$ cat config.mk
export PLATFORM = ihp-sg13g2
export DESIGN_NAME = jtexterm_sub_bus_flat
export DESIGN_NICKNAME = d
export VERILOG_FILES = /design/src/rtl/jtexterm_sub_bus_if.sv /design/src/rtl/jtexterm_sub_bus.sv /design/src/flat_wrapper.sv
export SDC_FILE = /design/constraint.sdc
export NUM_CORES = 1
export LEC_CHECK = 0
export BUFFER_PORTS_ARGS = -buffer_cell sg13g2_buf_2
export CORE_ASPECT_RATIO = 1.4
export CORE_MARGIN = 18
export CORE_UTILIZATION = 50
export DETAILED_ROUTE_END_ITERATION = 8
export PLACE_DENSITY_LB_ADDON = 0.3
export SETUP_SLACK_MARGIN = 0.15
export SLEW_MARGIN = 20
export SYNTH_ARGS = -nofsm -noshare
export SYNTH_HDL_FRONTEND = slang
export SYNTH_SLANG_ARGS = --single-unit
$ cat constraint.sdc
create_clock -name clk -period 1.2 [get_ports clk]
set_input_delay 0.12 -clock clk [delete_from_list [all_inputs] [get_ports clk]]
set_output_delay 0.12 -clock clk [all_outputs]
set_load 0.02 [all_outputs]
$ cat src/rtl/jtexterm_sub_bus_if.sv
// Sub Z80 bus bundle for the exterm sound CPU: address, strobes, data and
// the WAIT/INT lines returned by the bus controller.
interface jtexterm_sub_bus_if;
   logic [15:0] A;
   logic        mreq_n;
   logic        iorq_n;
   logic        m1_n;
   logic        rd_n;
   logic        wr_n;
   logic [7:0]  cpu_dout;
   logic [7:0]  cpu_din;
   logic        wait_n;
   logic        int_n;

   modport master (
      output A, mreq_n, iorq_n, m1_n, rd_n, wr_n, cpu_dout,
      input  cpu_din, wait_n, int_n
   );

   modport slave (
      input  A, mreq_n, iorq_n, m1_n, rd_n, wr_n, cpu_dout,
      output cpu_din, wait_n, int_n
   );
endinterface

$ cat src/rtl/jtexterm_sub_bus.sv
// Sound (sub) CPU bus controller for exterm: sequences Z80 accesses to ROM,
// shared RAM and FM with wait states, and owns the sound IRQ and sub reset.
module jtexterm_sub_bus #(
   parameter logic [15:0] IRQ_DIV     = 16'd24000,
   parameter logic [4:0]  RST_STRETCH = 5'd16
)(
   input  logic        clk,
   input  logic        rst,
   input  logic        cen,
   input  logic        snd_rstn,
   output logic        cpu_rstn,
   jtexterm_sub_bus_if.slave bus,
   output logic [12:0] shr_addr,
   output logic [7:0]  shr_din,
   output logic        shr_we,
   input  logic [7:0]  shr_dout,
   output logic [14:0] rom_addr,
   output logic        rom_cs,
   input  logic        rom_ok,
   input  logic [7:0]  rom_data,
   output logic        fm_cs,
   output logic        fm_wrn,
   input  logic [7:0]  fm_dout
);
   typedef enum logic [3:0] {
      IDLE, ROM0, ROM, SRD0, SRD, SWR, FM0, FM, NUL, END
   } state_t;

   state_t      state, state_nxt;
   logic        snd_s1, snd_s2, abort;
   logic [4:0]  rst_cnt;
   logic [15:0] irq_cnt;
   logic        irq_set, irq_ack, int_r;
   logic        done, done_nxt;
   logic [7:0]  din_r, din_nxt;
   logic        access_active, start, is_wr;
   logic        rom_sel, shr_sel, fm_sel;

   assign shr_addr = bus.A[12:0];
   assign shr_din  = bus.cpu_dout;
   assign rom_addr = bus.A[14:0];
   assign fm_wrn   = bus.wr_n;

   assign rom_sel = !bus.A[15];
   assign shr_sel = bus.A[15:13] == 3'b100;
   assign fm_sel  = bus.A[15:1] == 15'h5000;
   assign is_wr   = !bus.wr_n;

   assign access_active = !bus.mreq_n && (!bus.rd_n || !bus.wr_n);
   assign start         = access_active && state == IDLE && !done;

   // The raw request is used alongside the synchronised one so that a reset
   // arriving on the start edge already suppresses the strobes.
   assign abort = !snd_s2 || !snd_rstn;

   assign bus.wait_n = !(access_active && !done && !abort);
   assign bus.int_n  = int_r;
   assign bus.cpu_din = din_r;
   assign rom_cs = state == ROM0 || state == ROM;
   assign shr_we = state == SWR && !abort;
   assign fm_cs  = state == FM0 && !abort;

   // Sub reset: 2-flop sync plus a stretch counted in cen pulses
   always_ff @(posedge clk or posedge rst) begin
      if (rst) begin
         snd_s1  <= 1'b0;
         snd_s2  <= 1'b0;
         rst_cnt <= '0;
      end else begin
         snd_s1 <= snd_rstn;
         snd_s2 <= snd_s1;
         if (!snd_s2)
            rst_cnt <= RST_STRETCH;
         else if (cen && rst_cnt != '0)
            rst_cnt <= rst_cnt - 5'd1;
      end
   end

   assign cpu_rstn = snd_s2 && rst_cnt == '0;

   assign irq_ack = !bus.iorq_n && !bus.m1_n;
   assign irq_set = cen && irq_cnt == IRQ_DIV - 16'd1;

   always_ff @(posedge clk or posedge rst) begin
      if (rst) begin
         irq_cnt <= '0;
         int_r   <= 1'b1;
      end else if (!snd_s2) begin
         irq_cnt <= '0;
         int_r   <= 1'b1;
      end else begin
         if (cen)
            irq_cnt <= irq_set ? '0 : irq_cnt + 16'd1;
         if (irq_ack)
            int_r <= 1'b1;
         else if (irq_set)
            int_r <= 1'b0;
      end
   end

   always_ff @(posedge clk or posedge rst) begin
      if (rst) begin
         state <= IDLE;
         done  <= 1'b0;
         din_r <= '1;
      end else begin
         state <= state_nxt;
         done  <= done_nxt;
         din_r <= din_nxt;
      end
   end

   always_comb begin
      state_nxt = state;
      done_nxt  = done;
      din_nxt   = din_r;
      if (bus.mreq_n)
         done_nxt = 1'b0;
      case (state)
         IDLE: if (start) begin
            if (rom_sel)      state_nxt = is_wr ? NUL : ROM0;
            else if (shr_sel) state_nxt = is_wr ? SWR : SRD0;
            else if (fm_sel)  state_nxt = FM0;
            else              state_nxt = NUL;
         end
         ROM0: state_nxt = ROM;
         ROM: if (rom_ok) begin
            din_nxt   = rom_data;
            done_nxt  = 1'b1;
            state_nxt = END;
         end
         SRD0: state_nxt = SRD;
         SRD: begin
            din_nxt   = shr_dout;
            done_nxt  = 1'b1;
            state_nxt = END;
         end
         SWR: begin
            done_nxt  = 1'b1;
            state_nxt = END;
         end
         FM0: state_nxt = FM;
         FM: begin
            if (!bus.rd_n)
               din_nxt = fm_dout;
            done_nxt  = 1'b1;
            state_nxt = END;
         end
         NUL: begin
            din_nxt   = 8'hFF;
            done_nxt  = 1'b1;
            state_nxt = END;
         end
         END: if (bus.mreq_n) state_nxt = IDLE;
         default: state_nxt = IDLE;
      endcase
      if (abort) begin
         state_nxt = IDLE;
         done_nxt  = 1'b0;
      end
   end
endmodule

$ cat src/flat_wrapper.sv
// flat-port wrapper written by rule: the top's interface ports become plain ports
module jtexterm_sub_bus_flat 
#(
   parameter logic [15:0] IRQ_DIV     = 16'd24000,
   parameter logic [4:0]  RST_STRETCH = 5'd16
)
  (clk, rst, cen, snd_rstn, cpu_rstn, shr_addr, shr_din, shr_we, shr_dout, rom_addr, rom_cs, rom_ok, rom_data, fm_cs, fm_wrn, fm_dout, bus_A, bus_mreq_n, bus_iorq_n, bus_m1_n, bus_rd_n, bus_wr_n, bus_cpu_dout, bus_cpu_din, bus_wait_n, bus_int_n);
  jtexterm_sub_bus_if bus_i ();
  input  logic clk;
  input  logic rst;
  input  logic cen;
  input  logic snd_rstn;
  output logic cpu_rstn;
  output logic [12:0] shr_addr;
  output logic [7:0] shr_din;
  output logic shr_we;
  input  logic [7:0] shr_dout;
  output logic [14:0] rom_addr;
  output logic rom_cs;
  input  logic rom_ok;
  input  logic [7:0] rom_data;
  output logic fm_cs;
  output logic fm_wrn;
  input  logic [7:0] fm_dout;
  input wire logic [$bits(bus_i.A)-1:0] bus_A;
  input wire logic [$bits(bus_i.mreq_n)-1:0] bus_mreq_n;
  input wire logic [$bits(bus_i.iorq_n)-1:0] bus_iorq_n;
  input wire logic [$bits(bus_i.m1_n)-1:0] bus_m1_n;
  input wire logic [$bits(bus_i.rd_n)-1:0] bus_rd_n;
  input wire logic [$bits(bus_i.wr_n)-1:0] bus_wr_n;
  input wire logic [$bits(bus_i.cpu_dout)-1:0] bus_cpu_dout;
  output wire logic [$bits(bus_i.cpu_din)-1:0] bus_cpu_din;
  output wire logic [$bits(bus_i.wait_n)-1:0] bus_wait_n;
  output wire logic [$bits(bus_i.int_n)-1:0] bus_int_n;
  assign bus_i.A = bus_A;
  assign bus_i.mreq_n = bus_mreq_n;
  assign bus_i.iorq_n = bus_iorq_n;
  assign bus_i.m1_n = bus_m1_n;
  assign bus_i.rd_n = bus_rd_n;
  assign bus_i.wr_n = bus_wr_n;
  assign bus_i.cpu_dout = bus_cpu_dout;
  assign bus_cpu_din = bus_i.cpu_din;
  assign bus_wait_n = bus_i.wait_n;
  assign bus_int_n = bus_i.int_n;
  jtexterm_sub_bus #(.IRQ_DIV(IRQ_DIV), .RST_STRETCH(RST_STRETCH)) u_core (.clk(clk), .rst(rst), .cen(cen), .snd_rstn(snd_rstn), .cpu_rstn(cpu_rstn), .bus(bus_i), .shr_addr(shr_addr), .shr_din(shr_din), .shr_we(shr_we), .shr_dout(shr_dout), .rom_addr(rom_addr), .rom_cs(rom_cs), .rom_ok(rom_ok), .rom_data(rom_data), .fm_cs(fm_cs), .fm_wrn(fm_wrn), .fm_dout(fm_dout));
endmodule
# ---- Yosys cells after proc, flatten, opt, wreduce, memory -nomap -nowiden
# Cells that the tools add are included.
dict set report word_totals {
  out_inout_bits 51
  inputBits 58
  elab_cells 86
  ff_bits 37
}
dict set report op_classes {
  addsub 2
  eq_ne 20
  reduce_logical 31
  mux 25
}
# op count
set op_table {}
lappend op_table {{$mux 16} 3}
lappend op_table {{$mux 4} 8}
lappend op_table {{$pmux 8 s4} 1}
lappend op_table {{$pmux 4 s7} 1}
lappend op_table {{$add 16x1->16 const B} 1}
lappend op_table {{$eq 16x15->1 const B} 1}
lappend op_table {{$eq 4x3->1 const B} 4}
lappend op_table {{$mux 8} 2}
lappend op_table {{$eq 15x15->1 const B} 1}
lappend op_table {{$logic_and 1x1->1} 11}
lappend op_table {{$logic_not 1->1} 10}
lappend op_table {{$mux 5} 2}
lappend op_table {{$eq 4x2->1 const B} 2}
lappend op_table {{$eq 4x4->1 const B} 2}
lappend op_table {{$ne 2x2->1 const B} 4}
lappend op_table {{$mux 1} 6}
lappend op_table {{$ne 3x2->1 const B} 2}
lappend op_table {{$reduce_and 3->1} 2}
lappend op_table {{$logic_not 5->1} 1}
lappend op_table {{$reduce_bool 5->1} 1}
lappend op_table {{$sub 5x1->5 const B} 1}
lappend op_table {{$eq 4x1->1 const B} 1}
lappend op_table {{$logic_not 4->1} 1}
lappend op_table {{$reduce_bool 4->1} 1}
lappend op_table {{other kinds (7)} 9}

# ---- Logic depth before layout (Yosys ltp)
# Gate-level depths: netlist (run 1).
dict set report depth {
  depth_word 8
  depth_mapped 7
  depth_no_buf 5
}

# ---- Worst setup path before layout (run 1)
# No wires, ideal clock.
dict set report synth_path {
  kind {flip-flop to flip-flop}
  startpoint {reg u_core.snd_s2}
  endpoint {reg u_core.rst_cnt[1]}
  t_required_ns 1.082
  path_stages_with_launch 7
  path_buffers 1
  setup_time_ns 0.118
  path_slack_ns 0.058
  arrival_ns 1.024
  period_less_slack_ns 1.142
  cell_sequence {dfrbpq_1 -> buf_1 -> nand2b_1 -> nor4_1 -> nor3_1 -> a21oi_1 -> nor2b_1}
}
dict set report synth_between {
  elab_chain_len 1
  elab_cells_between_ends 2
  cone_classes {eq/ne: 1; mux: 1}
}
# item line
set synth_rtl {}
lappend synth_rtl {{from (decl)} jtexterm_sub_bus.sv:30} ;# logic snd_s1, snd_s2, abort;
lappend synth_rtl {{from (signal assigned)} jtexterm_sub_bus.sv:71} ;# snd_s2 <= snd_s1;
lappend synth_rtl {{$ne 2x2->1 (no source line) / $mux 5 (equally long branches)} n/a}
lappend synth_rtl {{to (signal assigned)} jtexterm_sub_bus.sv:75} ;# rst_cnt <= rst_cnt - 5'd1;
lappend synth_rtl {{to (decl)} jtexterm_sub_bus.sv:31} ;# logic [4:0] rst_cnt;
# Several ways; a longest one is shown, not always the timed one.
# A chain may end at the register's enable or synchronous reset.

# ---- Worst setup path in the final report (run 1)
dict set report layout_path {
  startpoint {reg u_core.irq_cnt[5]}
  endpoint {reg u_core.irq_cnt[10]}
}
dict set report layout_between {
  elab_chain_len 5
  elab_cells_between_ends 6
  cone_classes {add/sub: 1; eq/ne: 1; mux: 3; reduce/logical: 1}
}
# item line
set layout_rtl {}
lappend layout_rtl {{from (decl)} jtexterm_sub_bus.sv:32} ;# logic [15:0] irq_cnt;
lappend layout_rtl {{from (signal assigned)} jtexterm_sub_bus.sv:93} ;# irq_cnt <= irq_set ? '0 : irq_cnt + 16'd1;
lappend layout_rtl {{branches (longest 2 deep; another with $add 16x1->16)} n/a}
lappend layout_rtl {{$mux 16 *} jtexterm_sub_bus.sv:93}
lappend layout_rtl {{$mux 16 *} jtexterm_sub_bus.sv:92} ;# if (cen)
lappend layout_rtl {{$mux 16 *} jtexterm_sub_bus.sv:88} ;# end else if (!snd_s2) begin
# Mark *: on every way between the ends. The select of a mux whose other input is x is not followed.

==> results of run 1 <==
==> metrics by stage <==
stage | std cells | hold WS [ns]
detailed placement | 376 | 0.192
global route | 423 | 0.0879
floorplan | 299 | 0.152
global placement | 376 | 0.188
CTS | 405 | 0.0931
finish | 423 | 0.103
==> layer usage <==
| layer | GRT usage (%) | vias up | part of all wire (%) |
|---|---|---|---|
| Metal1 | - | 1270 | - |
| Metal2 | 21.0 | 1087 | 55 |
| Metal3 | 11.3 | 99 | 39 |
| Metal4 | 0.0272 | 0 | 6.1 |
| Metal5 | 0 | - | 0 |
==> kinds of logic (layout without fill, tap and decap cells) <==
| logic type | count (synthesis) | in the layout | synth area share (%) |
|---|---|---|---|
| buffers and inverters | 71 | 195 | 12.0 |
| XOR/XNOR | 14 | 14 | 4.70 |
| flip-flops | 37 | 37 | 41.9 |
| AO/OA/AOI/OAI | 58 | 58 | 13.6 |
| AND/OR/NAND/NOR | 111 | 111 | 24.4 |
| multiplexers | 8 | 8 | 3.35 |
==> area by class of cell <==
| class | count | area, um2 |
|---|---|---|
| clock buffer | 13 | 160 |
| inverter | 21 | 116 |
| clock inverter | 3 | 16.3 |
| fill | 388 | 2530 |
| sequential | 37 | 1840 |
| multi-input combinational | 191 | 2100 |
| timing repair buffer | 158 | 1520 |
==> where the power goes <==
group	switching [uW]	internal [uW]
sequential	62.7	1890
clock	283	319
combinational	391	370
total	736	2580
==> cell usage in the layout, fill, tap and decap left out, types with 9 or more instances in the layout <==
master and n:
sg13g2_buf_1 47, sg13g2_a22oi_1 9, sg13g2_and2_1 14, sg13g2_nand2_1 10, sg13g2_dfrbpq_2 17, sg13g2_nor2_1 13, sg13g2_buf_2 103, sg13g2_dfrbpq_1 20
sg13g2_a21oi_1 14, sg13g2_inv_1 23, sg13g2_buf_4 12, sg13g2_o21ai_1 25, sg13g2_nor2b_1 10
==> sequential cells by signal, indices dropped and copies added, names as in the netlist <==
name and flops:
u_core.bus.cpu_din 8, u_core.bus.int_n 1, u_core.done 1, u_core.irq_cnt 16, u_core.rst_cnt 5, u_core.snd_s1 1
u_core.snd_s2 1, u_core.state 4
==> critical path: cells and delay by family, from the launching register on <==
| family | cells | cell delay [ns] |
|---|---|---|
| and+or+nand+nor | 2 | 0.34 |
| DFF | 1 | 0.19 |
| buffers and inverters | 1 | 0.15 |
| AOI/OAI and AO/OA | 3 | 0.32 |
==> worst paths after layout <==
check / startpoint / endpoint / slack, ns / depth (start not counted)
worst max-delay path: u_core.irq_cnt[5] / u_core.irq_cnt[10] / 0.08 / 6
worst min-delay path: bus_m1_n / u_core.bus.int_n / 0.10 / 3
worst max register to register: u_core.irq_cnt[5] / u_core.irq_cnt[10] / 0.08 / 6
worst min register to register: u_core.snd_s1 / u_core.snd_s2 / 0.20 / 0
max in group asynchronous: rst / u_core.state[2] / 0.62 / 3
min in group asynchronous: rst / u_core.bus.cpu_din[5] / 0.27 / 2
==> repair_timing <==
item	CTS	global route
setup buffers	12	18
setup endpoints to repair	24	28
hold buffers	1	0
hold endpoints to repair	1	0
pin swaps	13	18
resized for setup	26	30
==> results by stage, run 1 <==
Status:
- The run finished with clean final reports.

Timing:
- The total count of max-transition violations in the final report is 0.
- Setup repair after global routing could not meet its margin everywhere.
- The slew at the pin closest to its max-slew limit is 0.235 ns.
- The max-fanout violation count is 0.
- The fmax is 892 MHz.
- The setup TNS is 0 ns.
- The number of hold-slack violations in the final timing report is 0.
- The smallest setup slack after layout is 0.0792 ns.
- The worst-case clock skew is 0.0101 ns.
- The number of setup violations in the final report is 0.
- The share of the clock period used by the worst path is 93.4%.
- The worst path in the final design needs a cycle of 1.12 ns, including I/O delays and setup.
- The remaining max-slew budget at the tightest pin is 90.6%.

Setup path:
- STA classifies the critical path startpoint as a flop.
- The critical path goes through nand4_1 -> or2_2 -> o21ai_1 -> buf_2 -> o21ai_1 -> a21o_1.
- In this design, the stage delay of the slowest critical-path cell is 0.19 ns.
- The worst setup path is captured at a flop.
- The most numerous cell on the critical path is sg13g2_o21ai_1.
- At the worst endpoint, the arrival time is 1.22 ns.
- The type of the worst setup path is flop to flop.
- The required time at the worst-slack endpoint is 1.30 ns.
- Of all nets on the critical path, the largest fanout is 7.
- The slowest cell on the critical path is sg13g2_dfrbpq_2.

Final layout:
- The final core utilization is 69.5%.
- The synthesis-to-layout area growth is 33.0%.
- The post-layout instance area is 5750 um2.
- The diode insertion count for antenna repair is 0.
- After the last flow step, the layout net total stands at 476.
- The ratio of cells with drive above 1 in the final layout is 37.8%.

Synthesis:
- In the synthesized netlist the dominant register cell turns out to be sg13g2_dfrbpq_1.
- Ranked by total cell area, the synthesized netlist is headed by sg13g2_dfrbpq_1, sg13g2_buf_1, sg13g2_o21ai_1, sg13g2_and2_1, sg13g2_mux2_1.
- The average instance area after synthesis is 14.5 um2.
- The most used standard cell by instance count after synthesis is sg13g2_buf_1.
- Ranked by instance count, the synthesized netlist is headed by sg13g2_buf_1, sg13g2_dfrbpq_1, sg13g2_o21ai_1.
- In this run, distinct cell masters in the synthesized netlist total 33.
- sg13g2_dfrbpq_1 takes more of the synthesized area than any other cell.
- The fraction of synthesized cell area taken by the top area cell type is 41.9%.
- The cell count after synthesis came out at 299.
- The number of warnings printed during yosys synthesis is 1.
- Synthesis produced a netlist with a net count of 357.
- The number of storage elements in the synthesis netlist is 37.
- The cell area that synthesis handed to floorplanning was 4330 um2.
- The share of the yosys chip area belonging to registers is 41.9%.

Global route:
- The initial antenna violation count is 0.
- The number of global-route vias before repair is 2326.
- The global-route total usage across every layer is 7.84%.
- Entering global routing, the biggest net connects 9 pins.
- The first global-routing pass estimated 14700 um of wire.
- The remaining global-route overflow is 0.

Run:
- The number of maximum-capacitance violations is 0.

Route:
- The per-cell via count in the routed design is 5.81.
- Dividing the detail-routed wire length by the instance count gives 23.2 um.
- In the detailed route, the total length drawn on Metal4 is 600 um.
- The post-route DRC violation count is 0.
- The detailed router put a total of 5390 um of wire on Metal2.
- The first routing iteration left 201 violations.
- After detailed routing, the total wire length is 9830 um.
- Across all layers, the routed design uses 2456 vias.
- The first detailed-routing pass ran for 5 iterations.
- The remaining antenna violation count is 0.
- In the detailed route, the total length drawn on Metal3 is 3830 um.

Clock network:
- The clock latency on the worst-skew pair is 0.22 ns.
- The register clock-pin slew on the reported worst setup and hold paths is 0.04 ns.
- The CTS tree is built.
- The sink count of the clock tree is 37.
- The H-tree was split into 3 levels.
- The worst-case clock buffer depth is 2.
- The total CTS buffers is 9.
- The cell sitting at the root of the clock tree is a sg13g2_buf_4.

Placed design:
- At the end of routability-driven placement, the weighted congestion stood at 0.600.
- The cell area reported after detailed placement is 5090 um2.
- The count of buffers from port buffering is 89.
- OpenSTA, run right after detailed placement, puts the worst setup slack at -0.122 ns.
- The detailed placement HPWL is 7540 um.

Pwr:
- The analysis attributes to cell leakage a power of 0.201 uW.
- VDD sags by at most 0.00602 V.
- The ratio of total power to cell area is 577 nW/um2.
- The sum of internal, switching and leakage power is 3320 uW.

Floorplanning:
- The die is 146 um tall.
- The full die area is 16700 um2.
- The I/O pin count is 109.
- The initial utilization of the core area, before any placement, comes to 52.3%.
- The placeable core area is 8280 um2.
- The number of tap instances is 0.
- The initialized floorplan defines 28 standard-cell rows.
- The chip width is 115 um.

Hold path:
- The worst hold path belongs to the class input pin to flop.
(Power assumes the default switching activity.)
==> inputs of run 2 (changes only) <==
- CORE_UTILIZATION: 50 -> 45
- clock period: 1.2 -> 0.95 ns (I/O delays scaled with it)
==> results by stage, run 2 (synthesized netlist as in run 1, its figures left out) <==
Floorplanning:
- The placeable core area is 9360 um2 (+13%).
- The initial standard-cell utilization of the core is 46.2% (-6.0 points).
- The I/O pin count came to 109 (unchanged).
- The die span in y is 152 um (+4.1%).
- The chip width is 119 um (+3.7%).
- The number of cell rows was 30 (+7.1%).
- The number of tap instances is 0 (unchanged).
- The full die area came to 18100 um2 (+7.9%).

Setup path:
- The maximum fanout along the worst path is 7 (unchanged).
- The required time at the worst-slack endpoint is 1.06 ns (-0.24 ns).
- The setup slack on the worst flop-to-flop path is -0.15 ns (-0.23 ns).
- The origin of the worst setup path is u_core.irq_cnt[6].
- The capture point of the critical path is u_core.irq_cnt[7].
- The type of the worst setup path is flop to flop.
- The critical path arrival is 1.21 ns (about the same).
- STA classifies the critical path endpoint as a flop.
- The logic depth of the worst register-to-register path is 7 (+1).
- The end of the worst register-to-register path is u_core.irq_cnt[7].
- In this run the critical register-to-register path is launched from u_core.irq_cnt[6].
- STA classifies the critical path startpoint as a flop.

Final layout:
- The ratio of cells with drive above 1 in the final layout is 40.6% (+2.7 points).
- u_core.irq_cnt holds more flip-flops than any other register.
- The number of fill cells in the layout is 474 (+22%).
- The total area of multi-input combinational cells came to 2200 um2 (+4.7%).
- The synthesis-to-layout area growth is 44.8%.
- The final net count is 525 (+10%).
- The diode insertion count for antenna repair is 0 (unchanged).
- The library cells used most frequently in the layout, excluding fill and tap cells, are sg13g2_buf_2, sg13g2_buf_1, sg13g2_o21ai_1.
- The area taken by flip-flops and latches is 1840 um2 (-0.20%).
- The library cell used most frequently in the layout, excluding fill and tap cells, is sg13g2_buf_2.
- The number of flip-flops in the largest register is 16 (unchanged).

Route:
- The remaining antenna violation count is 0 (unchanged).
- The amount of wire on Metal4 after detailed routing was 448 um (-25%).
- The count of vias placed by the detailed router is 2592 (+5.5%).
- The wire length on Metal3 is 3550 um (-7.3%).
- The routed length on Metal2 is 6550 um (+21%).
- The post-route DRC violation count is 0 (unchanged).
- The routed length per instance is 22.4 um (-3.6%).
- The total wire length after detailed routing came to 10600 um (+7.3%).
- The per-cell via count in the routed design is 5.50 (-5.2%).
- The detailed router's first-iteration violation count came to 132 (-34%).
- The number of iterations in the first detailed-routing pass was 4 (-1).

Clock network:
- The register clock-pin slew on the reported worst setup and hold paths is 0.04 ns (about the same).
- The sink count of the clock tree is 37 (unchanged).
- The worst-case clock buffer depth is 2 (unchanged).
- The clock latency on the worst-skew pair came to 0.22 ns (about the same).
- The total CTS buffers is 9 (unchanged).
- The tree is rooted in a sg13g2_buf_4.
- The number of H-tree levels is 3 (unchanged).
- The CTS tree is built.

Pwr:
- The clock power share came to 17.3% (-0.8 points).
- The ratio of total power to cell area is 690 nW/um2 (+20%).
- The maximum VDD drop is 0.00741 V (+23%).
- The internal power component is 3340 uW (+29%).
- The power share of the combinational group is 25.5% (+2.6 points).
- The switching fraction of total power is 22.9% (+0.72 points).
- The fraction of power consumed by sequential logic is 57.2% (-1.7 points).
- The leakage power figure was 0.238 uW (+19%).
- The net switching component of the power came to 991 uW (+35%).

Timing:
- The final hold slack came to 0.0784 ns (-0.0244 ns).
- The number of hold-slack violations in the final timing report is 0 (unchanged).
- The time the worst path needs with I/O delays and setup is 1.10 ns (-0.0239 ns).
- The fmax is 912 MHz (+2.2%).
- The setup TNS was -2.57 ns (-2.57 ns).
- The max-fanout violation count is 0 (unchanged).
- The slew at the pin closest to its max-slew limit is 0.204 ns (-0.0317 ns).
- The remaining max-slew budget at the tightest pin is 91.9% (+1.3 points).
- The share of the clock period used by the worst path was 115% (+22 points).
- The total count of max-transition violations in the final report is 0 (unchanged).
- The number of setup violations in the final report came to 27 (+27).
- Setup repair after global routing could not meet its margin everywhere.
- The worst-case clock skew came to 0.00397 ns (-0.00616 ns).
- The smallest setup slack after layout is -0.147 ns (-0.226 ns).

Run:
- The number of maximum-capacitance violations is 0 (unchanged).

Global route:
- The initial antenna violation count is 0 (unchanged).
- The wire length of the first global-routing pass came to 15700 um (+6.9%).
- The remaining global-route overflow is 0 (unchanged).
- The number of global-route vias before repair is 2438 (+4.8%).
- The pin count of the biggest net entering global routing is 9 (unchanged).
- The global-route total usage across every layer came to 7.66% (-0.18 points).

Hold path:
- The hold path startpoint is bus_m1_n.
- The class of the worst hold path is input pin to flop.

Status:
- The run finished, with violations left.
- The checks that failed: setup timing.

Placed design:
- The weighted congestion at the end of routability-driven global placement is 0.533 (-11%).
- The count of buffers from port buffering came to 89 (unchanged).
- The detailed placement HPWL is 8040 um (+6.6%).
run 2: worst min-delay path by stage:
stage	end	slack, ns	cells past startpoint
2_1_floorplan	u_core.snd_s1	0.13	0
3_3_place_gp	u_core.snd_s2	0.19	0
3_5_place_dp	u_core.snd_s2	0.18	0
4_1_cts	u_core.bus.int_n	0.08	3
5_1_grt	u_core.bus.int_n	0.06	3
6_report	u_core.bus.int_n	0.08	3
run 2: per-layer routing:
metal   vias up  part of all wire (%)  track usage (%)
Metal1     1367                     -                -
Metal2     1137                    62             22.4
Metal3       88                    34             9.70
Metal4        0                   4.2                0
Metal5        -                     0                0
run 2: through the flow:
step	instances	utilization, %	setup slack, ns	power, uW	instance area [um2]
after floorplan	299	-	-0.112	3100	4500
after global placement	420	58.7	-0.146	3430	5490
after detailed placement	420	58.7	-0.174	3460	5490
after CTS	461	64.6	-0.122	4280	6040
after global routing	471	66.9	-0.214	4530	6270
final	471	66.9	-0.147	4330	6270
run 2: worst max-delay path: stages (launching register included):
cell and delay, ns:
sg13g2_dfrbpq_2 0.20, sg13g2_nor4_2 0.15, sg13g2_nand4_1 0.14, sg13g2_o21ai_1 0.14
sg13g2_buf_2 0.15, sg13g2_buf_2 0.10, sg13g2_buf_8 0.07, sg13g2_nor2_2 0.02
run 2: final cells by class:
| cell class | instances | area share (%) |
|---|---|---|
| clock buffer | 12 | 2.43 |
| clock inverter | 3 | 0.261 |
| inverter | 21 | 1.85 |
| multi-input combinational | 191 | 35.1 |
| sequential | 37 | 29.4 |
| timing repair buffer | 207 | 31.0 |
run 2: timing repair:
item | in CTS | in global routing
resized for setup | 35 | 28
hold buffers | 1 | 0
hold endpoints to repair | 1 | 0
setup buffers | 25 | 10
gates cloned | 0 | 0
endpoints found under the setup margin | 37 | 39
pin swaps | 26 | 18
run 2: power groups by stage:
stage	sequential (uW)	combinational, uW	clock [uW]
2_1_floorplan	2470	633	0
4_1_cts	2480	1030	762
5_1_grt	2500	1200	835
3_3_place_gp	2500	938	0
6_report	2480	1100	748
3_5_place_dp	2500	954	0
